==> src/rtl/scene_sequencer_if.sv <==
// Host scene-request handshake.
//   req_valid / req_scene : driven by the host, held until accepted.
//   req_ready             : driven by the sequencer. A request is accepted in
//                           any cycle where req_valid & req_ready are both high.
//                           req_ready never depends on frame_tick or pause, and
//                           is low outside HOLD.
interface scene_sequencer_if;
  logic       req_valid;
  logic [1:0] req_scene;
  logic       req_ready;

  modport master (output req_valid, output req_scene, input req_ready);
  modport slave  (input req_valid, input req_scene, output req_ready);
endinterface

==> src/rtl/scene_sequencer.sv <==
// Frame-rate scene controller: picks the committed scene, runs wipe
// transitions triggered by the song position or by host requests, and keeps
// frame counters. All progress happens on advance events (frame_tick & !pause).
module scene_sequencer #(
  parameter int unsigned WIPE_STEP     = 2,
  parameter int unsigned WIPE_MAX      = 64,
  parameter int unsigned SETTLE_FRAMES = 32,
  parameter logic [1:0]  INITIAL_SCENE = 2'd0
) (
  input  logic        clk,
  input  logic        rst,
  input  logic        frame_tick,
  input  logic        pause,
  input  logic [10:0] song_position,
  scene_sequencer_if.slave req,
  output logic [1:0]  scene_cur,
  output logic [1:0]  scene_next,
  output logic [6:0]  wipe_pos,
  output logic        transitioning,
  output logic [12:0] frame_count,
  output logic [9:0]  scene_frames,
  output logic [1:0]  dbg_state
);

  typedef enum logic [1:0] {
    S_HOLD   = 2'd0,
    S_WIPE   = 2'd1,
    S_SETTLE = 2'd2
  } state_t;

  localparam logic [7:0] STEP8       = 8'(WIPE_STEP);
  localparam logic [7:0] MAX8        = 8'(WIPE_MAX);
  localparam logic [9:0] SETTLE_LAST = 10'(SETTLE_FRAMES - 1);

  state_t     state;
  logic       manual;
  logic [1:0] last_target;
  logic       primed;       // last_target holds a real sample

  logic       advance;
  logic [1:0] song_target;
  logic [1:0] last_eff;
  logic       song_changed;
  logic       manual_after;
  logic [7:0] wipe_sum;
  logic [7:0] wipe_clamped;
  logic       wipe_done;
  logic       unused_song_low;

  assign advance         = frame_tick & ~pause;
  assign song_target     = song_position[10:9];
  assign unused_song_low = ^song_position[8:0];

  // Request acceptance is purely combinational so the host sees it the same cycle.
  assign req.req_ready = req.req_valid & (state == S_HOLD);

  assign transitioning = (state == S_WIPE);
  assign dbg_state     = state;

  // Song-change detection and saturating wipe step (8-bit sum before clamp).
  always_comb begin
    last_eff     = primed ? last_target : song_target;
    song_changed = 1'b0;
    manual_after = manual;
    wipe_sum     = 8'd0;
    wipe_clamped = 8'd0;
    wipe_done    = 1'b0;
    song_changed = (song_target != last_eff);
    manual_after = manual & ~song_changed;
    wipe_sum     = {1'b0, wipe_pos} + STEP8;
    wipe_clamped = (wipe_sum >= MAX8) ? MAX8 : wipe_sum;
    wipe_done    = (wipe_clamped == MAX8);
  end

  // Scene FSM plus frame counters; a reset mid-wipe drops the wipe uncommitted.
  always_ff @(posedge clk or posedge rst) begin
    if (rst) begin
      state        <= S_HOLD;
      scene_cur    <= INITIAL_SCENE;
      scene_next   <= INITIAL_SCENE;
      wipe_pos     <= 7'd0;
      frame_count  <= 13'd0;
      scene_frames <= 10'd0;
      manual       <= 1'b0;
      last_target  <= 2'd0;
      primed       <= 1'b0;
    end else begin
      // The first clock after reset captures the song target as the baseline.
      if (!primed) begin
        primed      <= 1'b1;
        last_target <= song_target;
      end

      if (advance) begin
        frame_count <= frame_count + 13'd1;
        if (scene_frames != 10'h3FF) begin
          scene_frames <= scene_frames + 10'd1;
        end
      end

      case (state)
        S_HOLD: begin
          if (req.req_ready) begin
            // A host request outranks the song check in the same cycle.
            manual <= 1'b1;
            if (req.req_scene != scene_cur) begin
              scene_next <= req.req_scene;
              wipe_pos   <= 7'd0;
              state      <= S_WIPE;
            end
          end else if (advance) begin
            if (song_changed) begin
              last_target <= song_target;
              manual      <= 1'b0;
            end
            if (!manual_after && (song_target != scene_cur)) begin
              scene_next <= song_target;
              wipe_pos   <= 7'd0;
              state      <= S_WIPE;
            end
          end
        end

        S_WIPE: begin
          if (advance) begin
            if (wipe_done) begin
              scene_cur    <= scene_next;
              scene_frames <= 10'd0;
              wipe_pos     <= 7'd0;
              state        <= S_SETTLE;
            end else begin
              wipe_pos <= wipe_clamped[6:0];
            end
          end
        end

        S_SETTLE: begin
          if (advance && (scene_frames == SETTLE_LAST)) begin
            state <= S_HOLD;
          end
        end

        default: state <= S_HOLD;
      endcase
    end
  end

endmodule
==> src/flat_wrapper.sv <==
// flat-port wrapper written by rule: the top's interface ports become plain ports
module scene_sequencer_flat 
#(
  parameter int unsigned WIPE_STEP     = 2,
  parameter int unsigned WIPE_MAX      = 64,
  parameter int unsigned SETTLE_FRAMES = 32,
  parameter logic [1:0]  INITIAL_SCENE = 2'd0
)
  (clk, rst, frame_tick, pause, song_position, scene_cur, scene_next, wipe_pos, transitioning, frame_count, scene_frames, dbg_state, req_req_valid, req_req_scene, req_req_ready);
  scene_sequencer_if req_i ();
  input  logic clk;
  input  logic rst;
  input  logic frame_tick;
  input  logic pause;
  input  logic [10:0] song_position;
  output logic [1:0] scene_cur;
  output logic [1:0] scene_next;
  output logic [6:0] wipe_pos;
  output logic transitioning;
  output logic [12:0] frame_count;
  output logic [9:0] scene_frames;
  output logic [1:0] dbg_state;
  input wire logic [$bits(req_i.req_valid)-1:0] req_req_valid;
  input wire logic [$bits(req_i.req_scene)-1:0] req_req_scene;
  output wire logic [$bits(req_i.req_ready)-1:0] req_req_ready;
  assign req_i.req_valid = req_req_valid;
  assign req_i.req_scene = req_req_scene;
  assign req_req_ready = req_i.req_ready;
  scene_sequencer #(.WIPE_STEP(WIPE_STEP), .WIPE_MAX(WIPE_MAX), .SETTLE_FRAMES(SETTLE_FRAMES), .INITIAL_SCENE(INITIAL_SCENE)) u_core (.clk(clk), .rst(rst), .frame_tick(frame_tick), .pause(pause), .song_position(song_position), .req(req_i), .scene_cur(scene_cur), .scene_next(scene_next), .wipe_pos(wipe_pos), .transitioning(transitioning), .frame_count(frame_count), .scene_frames(scene_frames), .dbg_state(dbg_state));
endmodule
==> config.mk <==
export PLATFORM = ihp-sg13g2
export DESIGN_NAME = scene_sequencer_flat
export DESIGN_NICKNAME = d
export VERILOG_FILES = /design/src/rtl/scene_sequencer_if.sv /design/src/rtl/scene_sequencer.sv /design/src/flat_wrapper.sv
export SDC_FILE = /design/constraint.sdc
export NUM_CORES = 1
export LEC_CHECK = 0
export ABC_CLOCK_PERIOD_IN_PS = 1800
export BUFFER_PORTS_ARGS = -buffer_cell sg13g2_buf_1
export CAP_MARGIN = 5
export CELL_PAD_IN_SITES_DETAIL_PLACEMENT = 0
export CELL_PAD_IN_SITES_GLOBAL_PLACEMENT = 1
export CORE_MARGIN = 35
export CORE_UTILIZATION = 42
export CTS_BUF_LIST = sg13g2_buf_8 sg13g2_buf_16
export DETAILED_ROUTE_END_ITERATION = 16
export PLACE_DENSITY_LB_ADDON = 0.1
export RECOVER_POWER = 100
export SLEW_MARGIN = 20
export SYNTH_ARGS = -nofsm -noshare
export SYNTH_HDL_FRONTEND = slang
export SYNTH_SLANG_ARGS = --single-unit
==> constraint.sdc <==
create_clock -name clk -period 1.8 [get_ports clk]
set_input_delay 0.54 -clock clk [delete_from_list [all_inputs] [get_ports clk]]
set_output_delay 0.54 -clock clk [all_outputs]
set_load 0.01 [all_outputs]
==> ihp-sg13g2_excerpts/config.mk <==
# Some lines of ihp-sg13g2/config.mk
# The design's config.mk overrides what is set with ?=.
export DONT_USE_CELLS += \
sg13g2_lgcp_1 \
sg13g2_sighold \
sg13g2_slgcp_1 \
sg13g2_dfrbp_2
export MIN_ROUTING_LAYER    ?= Metal2
export MAX_ROUTING_LAYER    ?= Metal5
==> ihp-sg13g2_excerpts/tech.lef <==
# Some lines of ihp-sg13g2/lef/sg13g2_tech.lef
LAYER Metal2
  TYPE ROUTING ;
  DIRECTION VERTICAL ;
  PITCH 0.48 ;
  WIDTH 0.20 ;
END Metal2
LAYER Metal3
  TYPE ROUTING ;
  DIRECTION HORIZONTAL ;
  PITCH 0.42 ;
  WIDTH 0.20 ;
END Metal3
LAYER Metal4
  TYPE ROUTING ;
  DIRECTION VERTICAL ;
  PITCH 0.48 ;
  WIDTH 0.20 ;
END Metal4
LAYER Metal5
  TYPE ROUTING ;
  DIRECTION HORIZONTAL ;
  PITCH 0.42 ;
  WIDTH 0.20 ;
END Metal5
# Some lines of ihp-sg13g2/lef/sg13g2_stdcell.lef
SITE CoreSite
  CLASS CORE ;
  SIZE 0.48 BY 3.78 ;
END CoreSite
==> ihp-sg13g2_excerpts/setRC.tcl <==
# Some lines of ihp-sg13g2/setRC.tcl
# kohm/um and pF/um, for estimates until the routed wires are extracted.
set_layer_rc -layer Metal2 -resistance 2.53519E-03 -capacitance 1.69121E-04
set_layer_rc -layer Metal3 -resistance 1.54329E-03 -capacitance 1.82832E-04
set_layer_rc -layer Metal4 -resistance 6.31424E-04 -capacitance 1.66454E-04
set_layer_rc -layer Metal5 -resistance 6.84051E-04 -capacitance 8.57431E-05
set_wire_rc -signal -resistance 2.07259E-03 -capacitance 1.73072E-04
set_wire_rc -clock -resistance 2.48603E-03 -capacitance 1.44812E-04
==> ihp-sg13g2_excerpts/cells.lib <==
/* An excerpt, not the whole library; the values are those that the flow read. It holds, for a
   selection of cell families, the type with the most total area after synthesis (run 1). It also
   covers part of the worst setup path after layout (run 1). Delay tables are given for some arcs of
   that path, cut to the rows and columns near its slews and loads. Where several tables fit an
   arc's edges, the slowest sets its delay; tables that set no delay on this path are left out.
   Further tables are examples, with their first few index points only. Everything else is left out.
   */
/* ihp-sg13g2/lib/sg13g2_stdcell_typ_1p20V_25C.lib */
library (sg13g2_stdcell_typ_1p20V_25C) {
  delay_model : table_lookup;
  capacitive_load_unit (1,pf);
  leakage_power_unit : "1pW";
  time_unit : "1ns";
  voltage_unit : "1V";
  nom_temperature : 25;
  nom_voltage : 1.2;
  operating_conditions (sg13g2_stdcell_typ_1p20V_25C) {
    process : 1;
    temperature : 25;
    voltage : 1.2;
  }
  power_lut_template (POWER_7x7ds1) {
    variable_1 : input_transition_time;
    variable_2 : total_output_net_capacitance;
  }
  lu_table_template (TIMING_DELAY_7x7ds1) {
    variable_1 : input_net_transition;
    variable_2 : total_output_net_capacitance;
  }
  power_lut_template (passive_POWER_7x1ds1) {
    variable_1 : input_transition_time;
  }
  cell (sg13g2_buf_1) {
    area : 7.2576;
    pin (X) {
      direction : "output";
      function : "A";
      max_capacitance : 0.3;
      timing () {
        related_pin : "A";
        timing_sense : positive_unate;
        timing_type : combinational;
        cell_fall (TIMING_DELAY_7x7ds1) {
          index_1 ("0.0186, 0.0966");
          index_2 ("0.001, 0.0234");
          values ( \
            "0.0526983, 0.107891", \
            "0.0854813, 0.142136" \
          );
        }
      }
    }
    pin (A) {
      direction : "input";
      capacitance : 0.00226339;
    }
  }
  cell (sg13g2_dfrbpq_1) {
    area : 48.9888;
    cell_leakage_power : 510.516;
    pin (Q) {
      direction : "output";
      function : "IQ";
      max_capacitance : 0.3;
    }
    pin (CLK) {
      direction : "input";
      capacitance : 0.00276968;
      internal_power () {
        rise_power (passive_POWER_7x1ds1) {
          index_1 ("0.0186, 0.0966, 0.174");
          values ( \
            "0.0110468, 0.0106605, 0.0106869" \
          );
        }
      }
    }
    pin (D) {
      direction : "input";
      capacitance : 0.00141962;
    }
    pin (RESET_B) {
      direction : "input";
      capacitance : 0.00508666;
    }
    ff (IQ,IQN) {
      clear : "RESET_B'";
      clocked_on : "CLK";
      next_state : "D";
    }
  }
  cell (sg13g2_mux2_1) {
    area : 18.144;
    cell_leakage_power : 246.339;
    pin (X) {
      direction : "output";
      function : "(!S*A0)+(S*A1)";
      max_capacitance : 0.3;
    }
    pin (A0) {
      direction : "input";
      capacitance : 0.00278055;
    }
    pin (A1) {
      direction : "input";
      capacitance : 0.00288461;
    }
    pin (S) {
      direction : "input";
      capacitance : 0.00505031;
    }
  }
  cell (sg13g2_nand2_1) {
    area : 7.2576;
    cell_leakage_power : 81.2456;
    pin (Y) {
      direction : "output";
      function : "!(A*B)";
      max_capacitance : 0.3;
    }
    pin (A) {
      direction : "input";
      capacitance : 0.00288593;
    }
    pin (B) {
      direction : "input";
      capacitance : 0.00297812;
    }
  }
  cell (sg13g2_nand2b_1) {
    area : 9.072;
    pin (Y) {
      direction : "output";
      function : "!(!A_N*B)";
      max_capacitance : 0.3;
      timing () {
        related_pin : "A_N";
        timing_sense : positive_unate;
        timing_type : combinational;
        cell_fall (TIMING_DELAY_7x7ds1) {
          index_1 ("0.0186, 0.0966");
          index_2 ("0.0234, 0.039");
          values ( \
            "0.158686, 0.222765", \
            "0.191487, 0.25572" \
          );
        }
      }
    }
    pin (A_N) {
      direction : "input";
      capacitance : 0.00224218;
    }
    pin (B) {
      direction : "input";
      capacitance : 0.00302537;
    }
  }
  cell (sg13g2_nor3_2) {
    area : 16.3296;
    pin (Y) {
      direction : "output";
      function : "!(A+B+C)";
      max_capacitance : 0.6;
      timing () {
        related_pin : "A";
        timing_sense : negative_unate;
        timing_type : combinational;
        cell_rise (TIMING_DELAY_7x7ds1) {
          index_1 ("0.0966, 0.174");
          index_2 ("0.001, 0.0468");
          values ( \
            "0.0948904, 0.301871", \
            "0.109775, 0.323608" \
          );
        }
      }
    }
    pin (A) {
      direction : "input";
      capacitance : 0.00575969;
    }
    pin (B) {
      direction : "input";
      capacitance : 0.0057518;
    }
    pin (C) {
      direction : "input";
      capacitance : 0.00557185;
    }
  }
  cell (sg13g2_o21ai_1) {
    area : 9.072;
    cell_leakage_power : 126.64;
    pin (Y) {
      direction : "output";
      function : "!((A1+A2)*B1)";
      max_capacitance : 0.3;
      internal_power () {
        related_pin : "B1";
        rise_power (POWER_7x7ds1) {
          index_1 ("0.0186, 0.0966");
          index_2 ("0.001, 0.0234");
          values ( \
            "0.00172614, 0.00224959", \
            "0.00156982, 0.00200902" \
          );
        }
      }
    }
    pin (A1) {
      direction : "input";
      capacitance : 0.00337155;
    }
    pin (A2) {
      direction : "input";
      capacitance : 0.0033406;
    }
    pin (B1) {
      direction : "input";
      capacitance : 0.00320963;
    }
  }
  cell (sg13g2_xnor2_1) {
    area : 14.5152;
    cell_leakage_power : 194.767;
    pin (Y) {
      direction : "output";
      function : "!(A^B)";
      max_capacitance : 0.3;
      timing () {
        related_pin : "B";
        timing_sense : positive_unate;
        timing_type : combinational;
        when : "A";
        cell_fall (TIMING_DELAY_7x7ds1) {
          index_1 ("0.0966, 0.174");
          index_2 ("0.001, 0.0234");
          values ( \
            "0.103958, 0.197621", \
            "0.124748, 0.219568" \
          );
        }
      }
    }
    pin (A) {
      direction : "input";
      capacitance : 0.00562179;
    }
    pin (B) {
      direction : "input";
      capacitance : 0.00508831;
    }
  }
}
# The excerpt's cells in the synthesized netlist (run 1)
# synth_cells_by_type
lib_cell,count,total_area_um2
dfrbpq_1,39,1910.6
o21ai_1,31,281.2
nand2_1,25,181.4
xnor2_1,11,159.7
nand2b_1,13,117.9
mux2_1,6,108.9
nor3_2,2,32.7
buf_1,4,29.0
other types (23),94,934.2
total,225,3755.5

# Slew, load and delay along the final worst setup path (run 1)
# With extracted wires. A load is pins plus wire; the timer also models wire resistance, so a delay can differ from the table's value at that load.
# layout_launch
path_kind,input to register
port_arrival_ns,0.5400
# layout_path_arcs
lib_cell,arc,edges,input_wire_delay_ns,input_slew_ns,load_cap_pF,cell_delay_ns
buf_1,A to X,fall to fall,0.0000,0.0001,0.0070,0.0596
nand2b_1,A_N to Y,fall to fall,0.0001,0.0303,0.0291,0.1865
nor3_2,A to Y,fall to rise,0.0006,0.1739,0.0214,0.2046
and4_1,D to X,rise to rise,0.0003,0.1689,0.0267,0.2803
nand4_1,D to Y,rise to fall,0.0004,0.1261,0.0062,0.1582
xnor2_1,B to Y,fall to fall,0.0001,0.1136,0.0027,0.1158
# layout_path_end
arrival_time_ns,1.5465
t_required_ns,1.8489
path_slack_ns,0.3024

==> qor.log, run 1 <==
[status] status finished, final reports clean
[timing] final setup violation count 0
[clock_tree] Max clock buf depth 2
[timing] Fin Setup TNS 0 ns
[global_route] number of antenna violations at the first check in global routing 0
[logic_synthesis] Synth Register Bits 39
[logic_synthesis] warnings from Yosys 1
[global_route] largest net degree at the start of global routing 9
[power_and_ir_drop] pwr dens 709 mW/mm^2
[layout] share of layout cells above drive strength 1 3.81%
[logic_synthesis] Mapped Avg Cell Area 16.7 um^2
[die] overall die area 0.0271 mm^2
[clock_tree] TritonCTS clock tree built
[placement] hpwl dp 5.94 mm
[logic_synthesis] Syn Nets 243
[drt] total via count after detailed routing 1702
[clock_tree] number of buffers inserted by hold repair at cts 0
[drt] DRC violation count after routing 0
[layout] most frequent cells in the layout sg13g2_buf_1, sg13g2_dfrbpq_1, sg13g2_o21ai_1
[clock_tree] # resized after CTS 0
[worst_setup_path] arrival time at the worst endpoint 1.55 ns
[layout] Finished Cell Area 0.00433 mm^2
[power_and_ir_drop] static leakage 283 nW
[timing] post-layout minimum cycle time 1.50 ns
[die] count of standard-cell rows 24
[die] IO Pins 56
[drt] violation count after the first detailed-route iteration 64
[timing] setup repair after global routing missed its margin no
[timing] highest clock rate 668 MHz
[logic_synthesis] synthesized-area fraction occupied by and/or/nand/nor cells 21.9%
[logic_synthesis] synth top area cells sg13g2_dfrbpq_1, sg13g2_o21ai_1, sg13g2_nand2_1, sg13g2_xnor2_1, sg13g2_nand2b_1
[global_route] wire length of the first global-routing pass 11.3 mm
[timing] worst relative slew slack 87.4%
[timing] Layout Skew 0.00281 ns
[drt] WL per Instance 26.0 um
[die] initial cell density of the core 44.0%
[timing] actual slew at the worst max-slew pin 0.317 ns
[worst_setup_path] type of the setup path with the least slack in -> reg
[logic_synthesis] cell type with the largest total area after synthesis sg13g2_dfrbpq_1
[die] total core area 0.00853 mm^2
[hold_path] class of the tightest hold or removal check reg -> reg
[global_route] vias in the first global route 1741
[clock_tree] worst-skew pair later-pin latency 0.17 ns
[logic_synthesis] xor/xnor share of the synthesized area 5.80%
[die] Tapcell Cnt 0
[placement] routability congestion estimate 0.520
[drt] router iterations before antenna repair 4
[global_route] total routing resource utilization after global routing 3.84%
[timing] Period Utilization, post-route 83.2%
[placement] Port-buffer cells 45
[layout] antenna diode count 0
[logic_synthesis] share of cell area taken by muxes after synthesis 2.90%
[layout] Layout Nets 308
[layout] FILL cells 499
[logic_synthesis] number of different library cells in the post-synthesis netlist 31
[drt] number of nets with antenna violations after detailed routing 0
[clock_tree] H-tree lvl count 3
[clock_tree] post-CTS repair timing setup buffer count 0
[layout] post-synthesis to final-layout area growth 15.4%
[worst_setup_path] endpoint kind of the worst setup timing path flip-flop
[worst_setup_path] flop-to-flop setup slack 0.51 ns
[logic_synthesis] share of the synthesized area in the top cell type 50.9%
[die] Die Span X 165 um
[clock_tree] TritonCTS Sinks 39
[job] Max Cap Viol 0
[drt] Avg Vias per Cell 5.89
[placement] Placed Area 0.00413 mm^2
[worst_setup_path] element type at the critical path start primary input
[logic_synthesis] synthesized netlist cell count 225
[layout] most frequent standard cell in the layout excluding fill and tap cells sg13g2_buf_1
[clock_tree] TritonCTS Buffers 9
[power_and_ir_drop] worst ir drop on vdd 0.00965 V
[logic_synthesis] post-synthesis cell area 0.00376 mm^2
[logic_synthesis] combinational family with the most area after synthesis simple AND/OR/NAND/NOR gates
[logic_synthesis] portion of the post-synthesis area used by sequential elements 50.9%
[logic_synthesis] complex-gate fraction of the synthesized area 14.1%
[worst_setup_path] data required time at the worst endpoint 1.85 ns
[timing] final hold violations 0
[drt] final wirelength 7.51 mm
[clock_tree] clock root buffer sg13g2_buf_8
[clock_tree] CTS clk-pin slew, worst paths 0.03 ns
[timing] pins over their fanout limit 0
[worst_setup_path] Max FO, Critical Path 6
[die] Die Height 165 um
[timing] number of slew-limit violations in the final report 0
[global_route] Overflow after GRT 0
## where the power goes
part | switching, mW | total, mW | internal (mW)
Sequential | 0.198 | 1.73 | 1.53
Clock | 0.220 | 0.588 | 0.368
Combinational | 0.419 | 0.753 | 0.333
## cell families (layout without fill, tap and decap cells)
family,count (synthesis),in the layout
and+or+nand+nor,87,87
AOI/OAI and AO/OA,54,54
DFF,39,39
buffers and inverters,22,86
xor gates and xnor gates,15,15
muxes,6,6
other,2,2
## cell usage after synthesis
cell / number
sg13g2_nor2_1: 1
sg13g2_xnor2_1: 11
sg13g2_nor3_2: 2
sg13g2_mux2_1: 6
sg13g2_and3_1: 1
sg13g2_nor4_1: 5
sg13g2_nand4_1: 4
sg13g2_nor2_2: 1
sg13g2_nand2_1: 25
sg13g2_buf_4: 2
sg13g2_tielo: 1
sg13g2_xor2_1: 4
sg13g2_and4_1: 5
sg13g2_a21o_1: 5
sg13g2_o21ai_1: 31
sg13g2_and2_1: 7
sg13g2_buf_2: 1
sg13g2_dfrbpq_1: 39
sg13g2_a22oi_1: 7
sg13g2_or2_1: 5
sg13g2_buf_1: 4
sg13g2_nor2b_1: 5
sg13g2_a221oi_1: 2
sg13g2_a21oi_1: 9
sg13g2_nor3_1: 3
sg13g2_nand2b_1: 13
sg13g2_nand3_1: 7
sg13g2_tiehi: 1
sg13g2_nand2b_2: 2
sg13g2_and4_2: 1
sg13g2_inv_1: 15
## per-layer routing
layer	vias to the layer above	routed length, um	global-route usage, %
Metal4	0	42	0
Metal3	14	3710	6.79
Metal5	-	0	0
Metal2	753	3760	8.74
Metal1	935	-	-
## worst max-delay path: stages
cell and delay [ns]:
sg13g2_buf_1 0.06, sg13g2_nand2b_1 0.19, sg13g2_nor3_2 0.20, sg13g2_and4_1 0.28, sg13g2_nand4_1 0.16, sg13g2_xnor2_1 0.12
## metrics by stage
step	setup WS [ns]	power, mW	hold WS (ns)	utilization, %	instances
2_1_floorplan	0.330	2.21	0.280	-	225
3_3_place_gp	0.197	2.52	0.272	48.4	279
3_5_place_dp	0.190	2.53	0.279	48.4	279
4_1_cts	0.368	3.13	0.287	51.0	289
5_1_grt	0.253	3.26	0.293	50.8	289
6_report	0.302	3.07	0.283	50.8	289
## flip-flops by register name, summed over array words and instances, names as in the netlist
name and count:
u_core.dbg_state 2, u_core.frame_count 13, u_core.last_target 2, u_core.manual 1, u_core.primed 1, u_core.scene_cur 2, u_core.scene_frames 10, u_core.scene_next 2
u_core.wipe_pos 6
## final timing paths
kind / start / endpoint / cells past startpoint
max: pause / u_core.frame_count[10] / 6
min: u_core.frame_count[12] / u_core.frame_count[12] / 1
max reg2reg: u_core.dbg_state[1] / u_core.wipe_pos[0] / 5
min reg2reg: u_core.frame_count[12] / u_core.frame_count[12] / 1
max in group asynchronous: rst / u_core.scene_cur[1] / 3
min in group asynchronous: rst / u_core.scene_frames[7] / 2
## final cells by class
| class | count | area [um^2] | area share (%) |
|---|---|---|---|
| clock buffers | 9 | 212 | 4.90 |
| clock inverters | 1 | 5.44 | 0.126 |
| inverters | 15 | 81.6 | 1.88 |
| multi-input cells | 162 | 1670 | 38.4 |
| flip-flops and latches | 39 | 1910 | 44.1 |
| tie cells | 2 | 14.5 | 0.335 |
| repair buffers | 61 | 443 | 10.2 |
Power figures use the tool's default switching activity.
==> run 2: changes to the inputs <==
--- a/config.mk
+++ b/config.mk
@@ -5,7 +5,7 @@
 export SDC_FILE = /design/constraint.sdc
 export NUM_CORES = 1
 export LEC_CHECK = 0
-export ABC_CLOCK_PERIOD_IN_PS = 1800
+export ABC_CLOCK_PERIOD_IN_PS = 1400
 export BUFFER_PORTS_ARGS = -buffer_cell sg13g2_buf_1
 export CAP_MARGIN = 5
 export CELL_PAD_IN_SITES_DETAIL_PLACEMENT = 0
==> constraint.sdc (replaced) <==
create_clock -name clk -period 1.4 [get_ports clk]
set_input_delay 0.42 -clock clk [delete_from_list [all_inputs] [get_ports clk]]
set_output_delay 0.42 -clock clk [all_outputs]
set_load 0.01 [all_outputs]
==> run 2 against run 1 <==
Worst hold slack worse by 0.0068 ns. Critical path depth decreased by 1. Clock-buffer cell count unchanged. Sequential power rose by 27%. Critical path type is now in -> out. Largest power group unchanged.
==> qor.log, run 2 (same netlist as run 1, synthesis figures left out) <==
[timing] Period Utilization, post-route 91.0%
[drt] violation count after the first detailed-route iteration 60 [-6.3%]
[clock_tree] clock root buffer sg13g2_buf_8
[power_and_ir_drop] worst ir drop on vdd 0.00887 V [-8.1%]
[drt] router iterations before antenna repair 4 [unchanged]
[clock_tree] CTS clk-pin slew, worst paths 0.03 ns [about the same]
[layout] largest reg by FF count u_core.frame_count
[power_and_ir_drop] static leakage 275 nW [-2.7%]
[die] Die Height 165 um [unchanged]
[layout] most frequent standard cell in the layout excluding fill and tap cells sg13g2_buf_1
[placement] post-placement setup slack 0.0137 ns [-0.176 ns]
[status] status finished, final reports clean
[timing] Layout Skew 0.00302 ns [+0.000208 ns]
[die] overall die area 0.0271 mm^2 [unchanged]
[drt] total via count after detailed routing 1728 [+1.5%]
[timing] actual slew at the worst max-slew pin 0.232 ns [-0.0850 ns]
[die] IO Pins 56 [unchanged]
[global_route] vias in the first global route 1810 [+4.0%]
[clock_tree] number of buffers inserted by hold repair at cts 0 [unchanged]
[clock_tree] TritonCTS Sinks 39 [unchanged]
[worst_setup_path] endpoint kind of the worst setup timing path output pin
[worst_setup_path] Max FO, Critical Path 7 [+1]
[hold_path] class of the tightest hold or removal check reg -> reg
[layout] post-synthesis to final-layout area growth 18.0%
[drt] DRC violation count after routing 0 [unchanged]
[die] Tapcell Cnt 0 [unchanged]
[clock_tree] TritonCTS Buffers 9 [unchanged]
[layout] number of flip-flops in the largest register 13 [unchanged]
[timing] setup repair after global routing missed its margin no
[timing] final hold violations 0 [unchanged]
[worst_setup_path] arrival time at the worst endpoint 0.85 ns [-0.70 ns]
[clock_tree] TritonCTS clock tree built
[drt] Avg Vias per Cell 5.72 [-2.8%]
[timing] number of slew-limit violations in the final report 0 [unchanged]
[global_route] largest net degree at the start of global routing 9 [unchanged]
[drt] WL per Instance 25.4 um [-2.2%]
[layout] most frequent cells in the layout sg13g2_buf_1, sg13g2_dfrbpq_1, sg13g2_o21ai_1
[layout] Regs by FF count u_core.frame_count x13, u_core.scene_frames x10, u_core.wipe_pos x6
[global_route] number of antenna violations at the first check in global routing 0 [unchanged]
[die] count of standard-cell rows 24 [unchanged]
[drt] final wirelength 7.68 mm [+2.2%]
[drt] number of nets with antenna violations after detailed routing 0 [unchanged]
[timing] worst relative slew slack 90.8% [+3.4 points]
[worst_setup_path] element type at the critical path start primary input
[global_route] wire length of the first global-routing pass 11.8 mm [+5.3%]
[timing] Fin Setup TNS 0 ns [unchanged]
[timing] final setup violation count 0 [unchanged]
[die] total core area 0.00853 mm^2 [unchanged]
[global_route] total routing resource utilization after global routing 4.02% [+0.18 points]
[clock_tree] worst-skew pair later-pin latency 0.17 ns [about the same]
[worst_setup_path] data required time at the worst endpoint 0.98 ns [-0.87 ns]
[job] Max Cap Viol 0 [unchanged]
[clock_tree] Max clock buf depth 2 [unchanged]
[die] Die Span X 165 um [unchanged]
[layout] antenna diode count 0 [unchanged]
[layout] share of layout cells above drive strength 1 4.97% [+1.2 points]
[clock_tree] H-tree lvl count 3 [unchanged]
[die] initial cell density of the core 44.0% [unchanged]
[layout] Layout Nets 321 [+4.2%]
[placement] Port-buffer cells 45 [unchanged]
[worst_setup_path] type of the setup path with the least slack in -> out
[timing] pins over their fanout limit 0 [unchanged]
[timing] post-layout minimum cycle time 1.27 ns
[timing] post-layout worst setup margin 0.126 ns [-0.176 ns]
[power_and_ir_drop] overall power after layout 3.99 mW [+30%]
[placement] hpwl dp 6.11 mm [+2.8%]
[placement] routability congestion estimate 0.526 [+1.1%]
[power_and_ir_drop] pwr dens 901 mW/mm^2 [+27%]
[global_route] Overflow after GRT 0 [unchanged]
[timing] highest clock rate 785 MHz
[run 2: changes by cell type in the layout (fill, tap and decap cells not counted), sizes merged]
cell,before,now
buf,70,83
[run 2: layer usage]
metal   GRT usage, %  wire, um
Metal4             0       108
Metal3          6.96      3660
Metal5             0         7
Metal2          9.34      3910
[run 2: power breakdown]
| part | internal (mW) | switching, mW |
|---|---|---|
| clock network | 0.473 | 0.286 |
| logic | 0.456 | 0.572 |
| registers | 1.97 | 0.232 |
| total | 2.90 | 1.09 |
[run 2: worst paths after layout]
kind	from	end	slack [ns]	cells after the start
max	req_req_valid	req_req_ready	0.13	5
min	u_core.frame_count[12]	u_core.frame_count[12]	0.28	1
max reg2reg	u_core.scene_frames[3]	u_core.scene_frames[4]	0.21	5
min reg2reg	u_core.frame_count[12]	u_core.frame_count[12]	0.28	1
max in group asynchronous	rst	u_core.primed	0.53	3
min in group asynchronous	rst	u_core.frame_count[8]	0.57	2
[run 2: final cells by class]
type	count	area [um^2]
repair buffers	74	543
inverters	15	81.6
flip-flops and latches	39	1910
multi-input cells	162	1660
clock buffers	9	212
clock inverters	1	5.44
tie cells	2	14.5
fillers	508	4100
[run 2: critical path, cell delays in order]
cell and delay (ns):
sg13g2_buf_2 0.10, sg13g2_buf_2 0.11, sg13g2_nand2_1 0.08, sg13g2_inv_1 0.05, sg13g2_buf_1 0.09
[run 2: timing repair]
| item | 4_1_cts | 5_1_grt |
|---|---|---|
| gates resized for setup | 0 | 2 |
| endpoints found under the setup margin | 0 | 1 |
| setup buffers | 0 | 0 |
[run 2: metrics by stage]
stage | hold WS, ns | instance area (um^2) | instances | util (%)
final | 0.277 | 4430 | 302 | 51.9
after global routing | 0.295 | 4430 | 302 | 51.9
after CTS | 0.280 | 4470 | 302 | 52.4
after detailed placement | 0.272 | 4250 | 292 | 49.8
after global placement | 0.268 | 4250 | 292 | 49.8
after floorplan | 0.280 | 3760 | 225 | -
==> run 3: changes to the inputs <==
--- a/config.mk
+++ b/config.mk
@@ -5,13 +5,13 @@
 export SDC_FILE = /design/constraint.sdc
 export NUM_CORES = 1
 export LEC_CHECK = 0
-export ABC_CLOCK_PERIOD_IN_PS = 1400
+export ABC_CLOCK_PERIOD_IN_PS = 1100
 export BUFFER_PORTS_ARGS = -buffer_cell sg13g2_buf_1
 export CAP_MARGIN = 5
 export CELL_PAD_IN_SITES_DETAIL_PLACEMENT = 0
 export CELL_PAD_IN_SITES_GLOBAL_PLACEMENT = 1
 export CORE_MARGIN = 35
-export CORE_UTILIZATION = 42
+export CORE_UTILIZATION = 38
 export CTS_BUF_LIST = sg13g2_buf_8 sg13g2_buf_16
 export DETAILED_ROUTE_END_ITERATION = 16
 export PLACE_DENSITY_LB_ADDON = 0.1
==> constraint.sdc (replaced) <==
create_clock -name clk -period 1.1 [get_ports clk]
set_input_delay 0.33 -clock clk [delete_from_list [all_inputs] [get_ports clk]]
set_output_delay 0.33 -clock clk [all_outputs]
set_load 0.01 [all_outputs]
==> run 3 against run 2 <==
Non-clock buffer count is 36 higher. Highest routed layer unchanged. Sequential share of layout area is 3.7 points lower. Via count is 9.0% higher. Power grew 35%. Register-to-register slack lost 0.19 ns. Sequential power up 23%. Routed wire length grew 7.5%. Clock-buffer cell count is the same. Largest power group unchanged. First-iteration DRC count up 57%. Global-route usage fell by 0.055 points.
==> qor.log, run 3 (same netlist as run 1, synthesis figures left out) <==
[drt] violation count after the first detailed-route iteration 94 [+57%]
[layout] FILL cells 572 [+13%]
[job] Max Cap Viol 0 [unchanged]
[worst_setup_path] arrival time at the worst endpoint 1.14 ns [+0.29 ns]
[layout] share of layout cells above drive strength 1 13.7% [+8.7 points]
[global_route] total routing resource utilization after global routing 3.96% [-0.055 points]
[status] status finished, final reports clean
[timing] final setup violation count 0 [unchanged]
[worst_setup_path] type of the setup path with the least slack in -> reg
[worst_setup_path] list of cells traversed by the critical path buf_1 -> nand2b_1 -> nor3_2 -> and4_1 -> nand4_1 -> xnor2_1
[global_route] Metal3 Resource Use GR 6.38% [-0.59 points]
[layout] most frequent cells in the layout sg13g2_buf_1, sg13g2_dfrbpq_1, sg13g2_o21ai_1
[clock_tree] TritonCTS Sinks 39 [unchanged]
[timing] Fin Hold WS 0.286 ns [+0.00978 ns]
[timing] pins over their fanout limit 0 [unchanged]
[worst_setup_path] Largest delay share family, worst path simple AND/OR/NAND/NOR gates
[timing] final hold violations 0 [unchanged]
[timing] highest clock rate 913 MHz
[drt] number of nets with antenna violations after detailed routing 0 [unchanged]
[global_route] number of antenna violations at the first check in global routing 0 [unchanged]
[worst_setup_path] sum of buffers and inverters on the critical path 1 [-3]
[clock_tree] clock root buffer sg13g2_buf_8
[die] count of standard-cell rows 25 [+4.2%]
[clock_tree] H-tree lvl count 3 [unchanged]
[clock_tree] worst-skew pair later-pin latency 0.17 ns [about the same]
[timing] number of slew-limit violations in the final report 0 [unchanged]
[layout] number of flip-flops in the largest register 13 [unchanged]
[power_and_ir_drop] pwr dens 1100 mW/mm^2 [+23%]
[worst_setup_path] element type at the critical path start primary input
[global_route] Metal2 Usage GRT 9.82% [+0.49 points]
[layout] Finished Cell Area 0.00487 mm^2 [+10%]
[drt] final wirelength 8.26 mm [+7.5%]
[worst_setup_path] Max FO, Critical Path 6 [-1]
[placement] Port-buffer cells 45 [unchanged]
[layout] Regs by FF count u_core.frame_count x13, u_core.scene_frames x10, u_core.wipe_pos x6
[timing] post-layout minimum cycle time 1.10 ns
[die] initial cell density of the core 40.0% [-4.0 points]
[timing] setup repair after global routing missed its margin yes
[layout] Layout Nets 357 [+11%]
[die] IO Pins 56 [unchanged]
[power_and_ir_drop] static leakage 303 nW [+10%]
[die] Die Span X 169 um [+2.9%]
[worst_setup_path] endpoint kind of the worst setup timing path flip-flop
[die] overall die area 0.0287 mm^2 [+6.0%]
[global_route] Overflow after GRT 0 [unchanged]
[layout] largest reg by FF count u_core.frame_count
[layout] antenna diode count 0 [unchanged]
[drt] WL per Instance 24.1 um [-5.3%]
[die] Tapcell Cnt 0 [unchanged]
[layout] post-synthesis to final-layout area growth 29.8%
[hold_path] cell depth of the worst min-delay path 1 [unchanged]
[global_route] most used routing layer Metal2
[clock_tree] TritonCTS Buffers 9 [unchanged]
[worst_setup_path] Stages on worst setup path 6 [+1]
[timing] Period Utilization, post-route 99.6%
[placement] hpwl dp 6.62 mm [+8.3%]
[die] Die Height 169 um [+2.9%]
[worst_setup_path] largest stage delay on the critical path 0.23 ns [+0.12 ns]
[timing] post-layout worst setup margin 0.00481 ns [-0.121 ns]
[layout] most frequent standard cell in the layout excluding fill and tap cells sg13g2_buf_1
[die] total core area 0.00939 mm^2 [+10%]
[layout] multi-input gate area in the final layout 0.00173 mm^2 [+3.7%]
[timing] worst relative slew slack 90.0% [-0.74 points]
[drt] router iterations before antenna repair 4 [unchanged]
[hold_path] class of the tightest hold or removal check reg -> reg
[global_route] wire length of the first global-routing pass 12.7 mm [+7.3%]
[placement] Placed Area 0.00451 mm^2 [+6.2%]
[worst_setup_path] Reg2Reg Depth 6 [+1]
[placement] routability congestion estimate 0.501 [-4.8%]
[global_route] largest net degree at the start of global routing 9 [unchanged]
[power_and_ir_drop] worst ir drop on vdd 0.0236 V [+170%]
[drt] DRC violation count after routing 0 [unchanged]
[clock_tree] Max clock buf depth 2 [unchanged]
[drt] Avg Vias per Cell 5.49 [-4.0%]
[worst_setup_path] slowest cell on the critical path sg13g2_and4_1
[clock_tree] TritonCTS clock tree built
[worst_setup_path] data required time at the worst endpoint 1.15 ns [+0.17 ns]
[drt] total via count after detailed routing 1884 [+9.0%]
[global_route] vias in the first global route 1930 [+6.6%]
[global_route] Metal4 track utilization from global routing 0% [unchanged]
[placement] post-placement setup slack -0.185 ns [-0.199 ns]
[timing] actual slew at the worst max-slew pin 0.250 ns [+0.0185 ns]
[power_and_ir_drop] overall power after layout 5.38 mW [+35%]
[timing] Layout Skew 0.00365 ns [+0.000632 ns]
[layout] area occupied by registers 0.00192 mm^2 [+0.48%]
[clock_tree] CTS clk-pin slew, worst paths 0.03 ns [about the same]
-- run 3: metrics by stage --
| stage | utilization (%) | setup TNS, ns | cells |
|---|---|---|---|
| final | 51.9 | 0 | 343 |
| after global routing | 51.9 | -0.706 | 343 |
| after detailed placement | 48.1 | -2.69 | 324 |
| after global placement | 48.1 | -2.72 | 324 |
| after CTS | 51.2 | -0.00293 | 340 |
| after floorplan | - | -0.292 | 225 |
-- run 3: power by group --
| part | switching (mW) | internal, mW | total (mW) |
|---|---|---|---|
| logic | 0.916 | 0.750 | 1.67 |
| registers | 0.192 | 2.52 | 2.71 |
| clock network | 0.387 | 0.617 | 1.00 |
| total | 1.50 | 3.89 | 5.38 |
-- run 3: layer usage --
metal | wire, um | vias to the layer above
Metal1 | - | 1040
Metal2 | 4530 | 816
Metal3 | 3640 | 26
Metal4 | 81 | 2
Metal5 | 4 | -
-- run 3: final cells by class --
type | instances | area share [%]
flip-flops and latches | 39 | 39.4
multi-input cells | 162 | 35.4
clock buffers | 9 | 4.36
tie cells | 2 | 0.298
clock inverters | 6 | 0.670
repair buffers | 110 | 18.2
inverters | 15 | 1.71
-- run 3: worst paths after layout --
kind | startpoint | end | slack [ns]
max | pause | u_core.frame_count[10] | 0.005
min | u_core.frame_count[10] | u_core.frame_count[10] | 0.29
max reg2reg | u_core.scene_frames[0] | u_core.scene_frames[2] | 0.02
min reg2reg | u_core.frame_count[10] | u_core.frame_count[10] | 0.29
max in group asynchronous | rst | u_core.wipe_pos[5] | 0.31
min in group asynchronous | rst | u_core.scene_frames[9] | 0.47
-- run 3: worst reg2reg max path: stages, from the launching register on --
cell and delay, ns:
sg13g2_dfrbpq_2 0.18, sg13g2_and4_1 0.18, sg13g2_and4_2 0.18, sg13g2_and4_1 0.20, sg13g2_buf_8 0.10, sg13g2_a21oi_2 0.03
sg13g2_o21ai_1 0.09
-- run 3: timing repair --
action | in CTS | in global routing
setup buffers | 1 | 3
resized for setup | 11 | 15
setup endpoints to repair | 7 | 26
hold buffers | 0 | 0
hold endpoints to repair | 0 | 0
pin swaps | 4 | 7
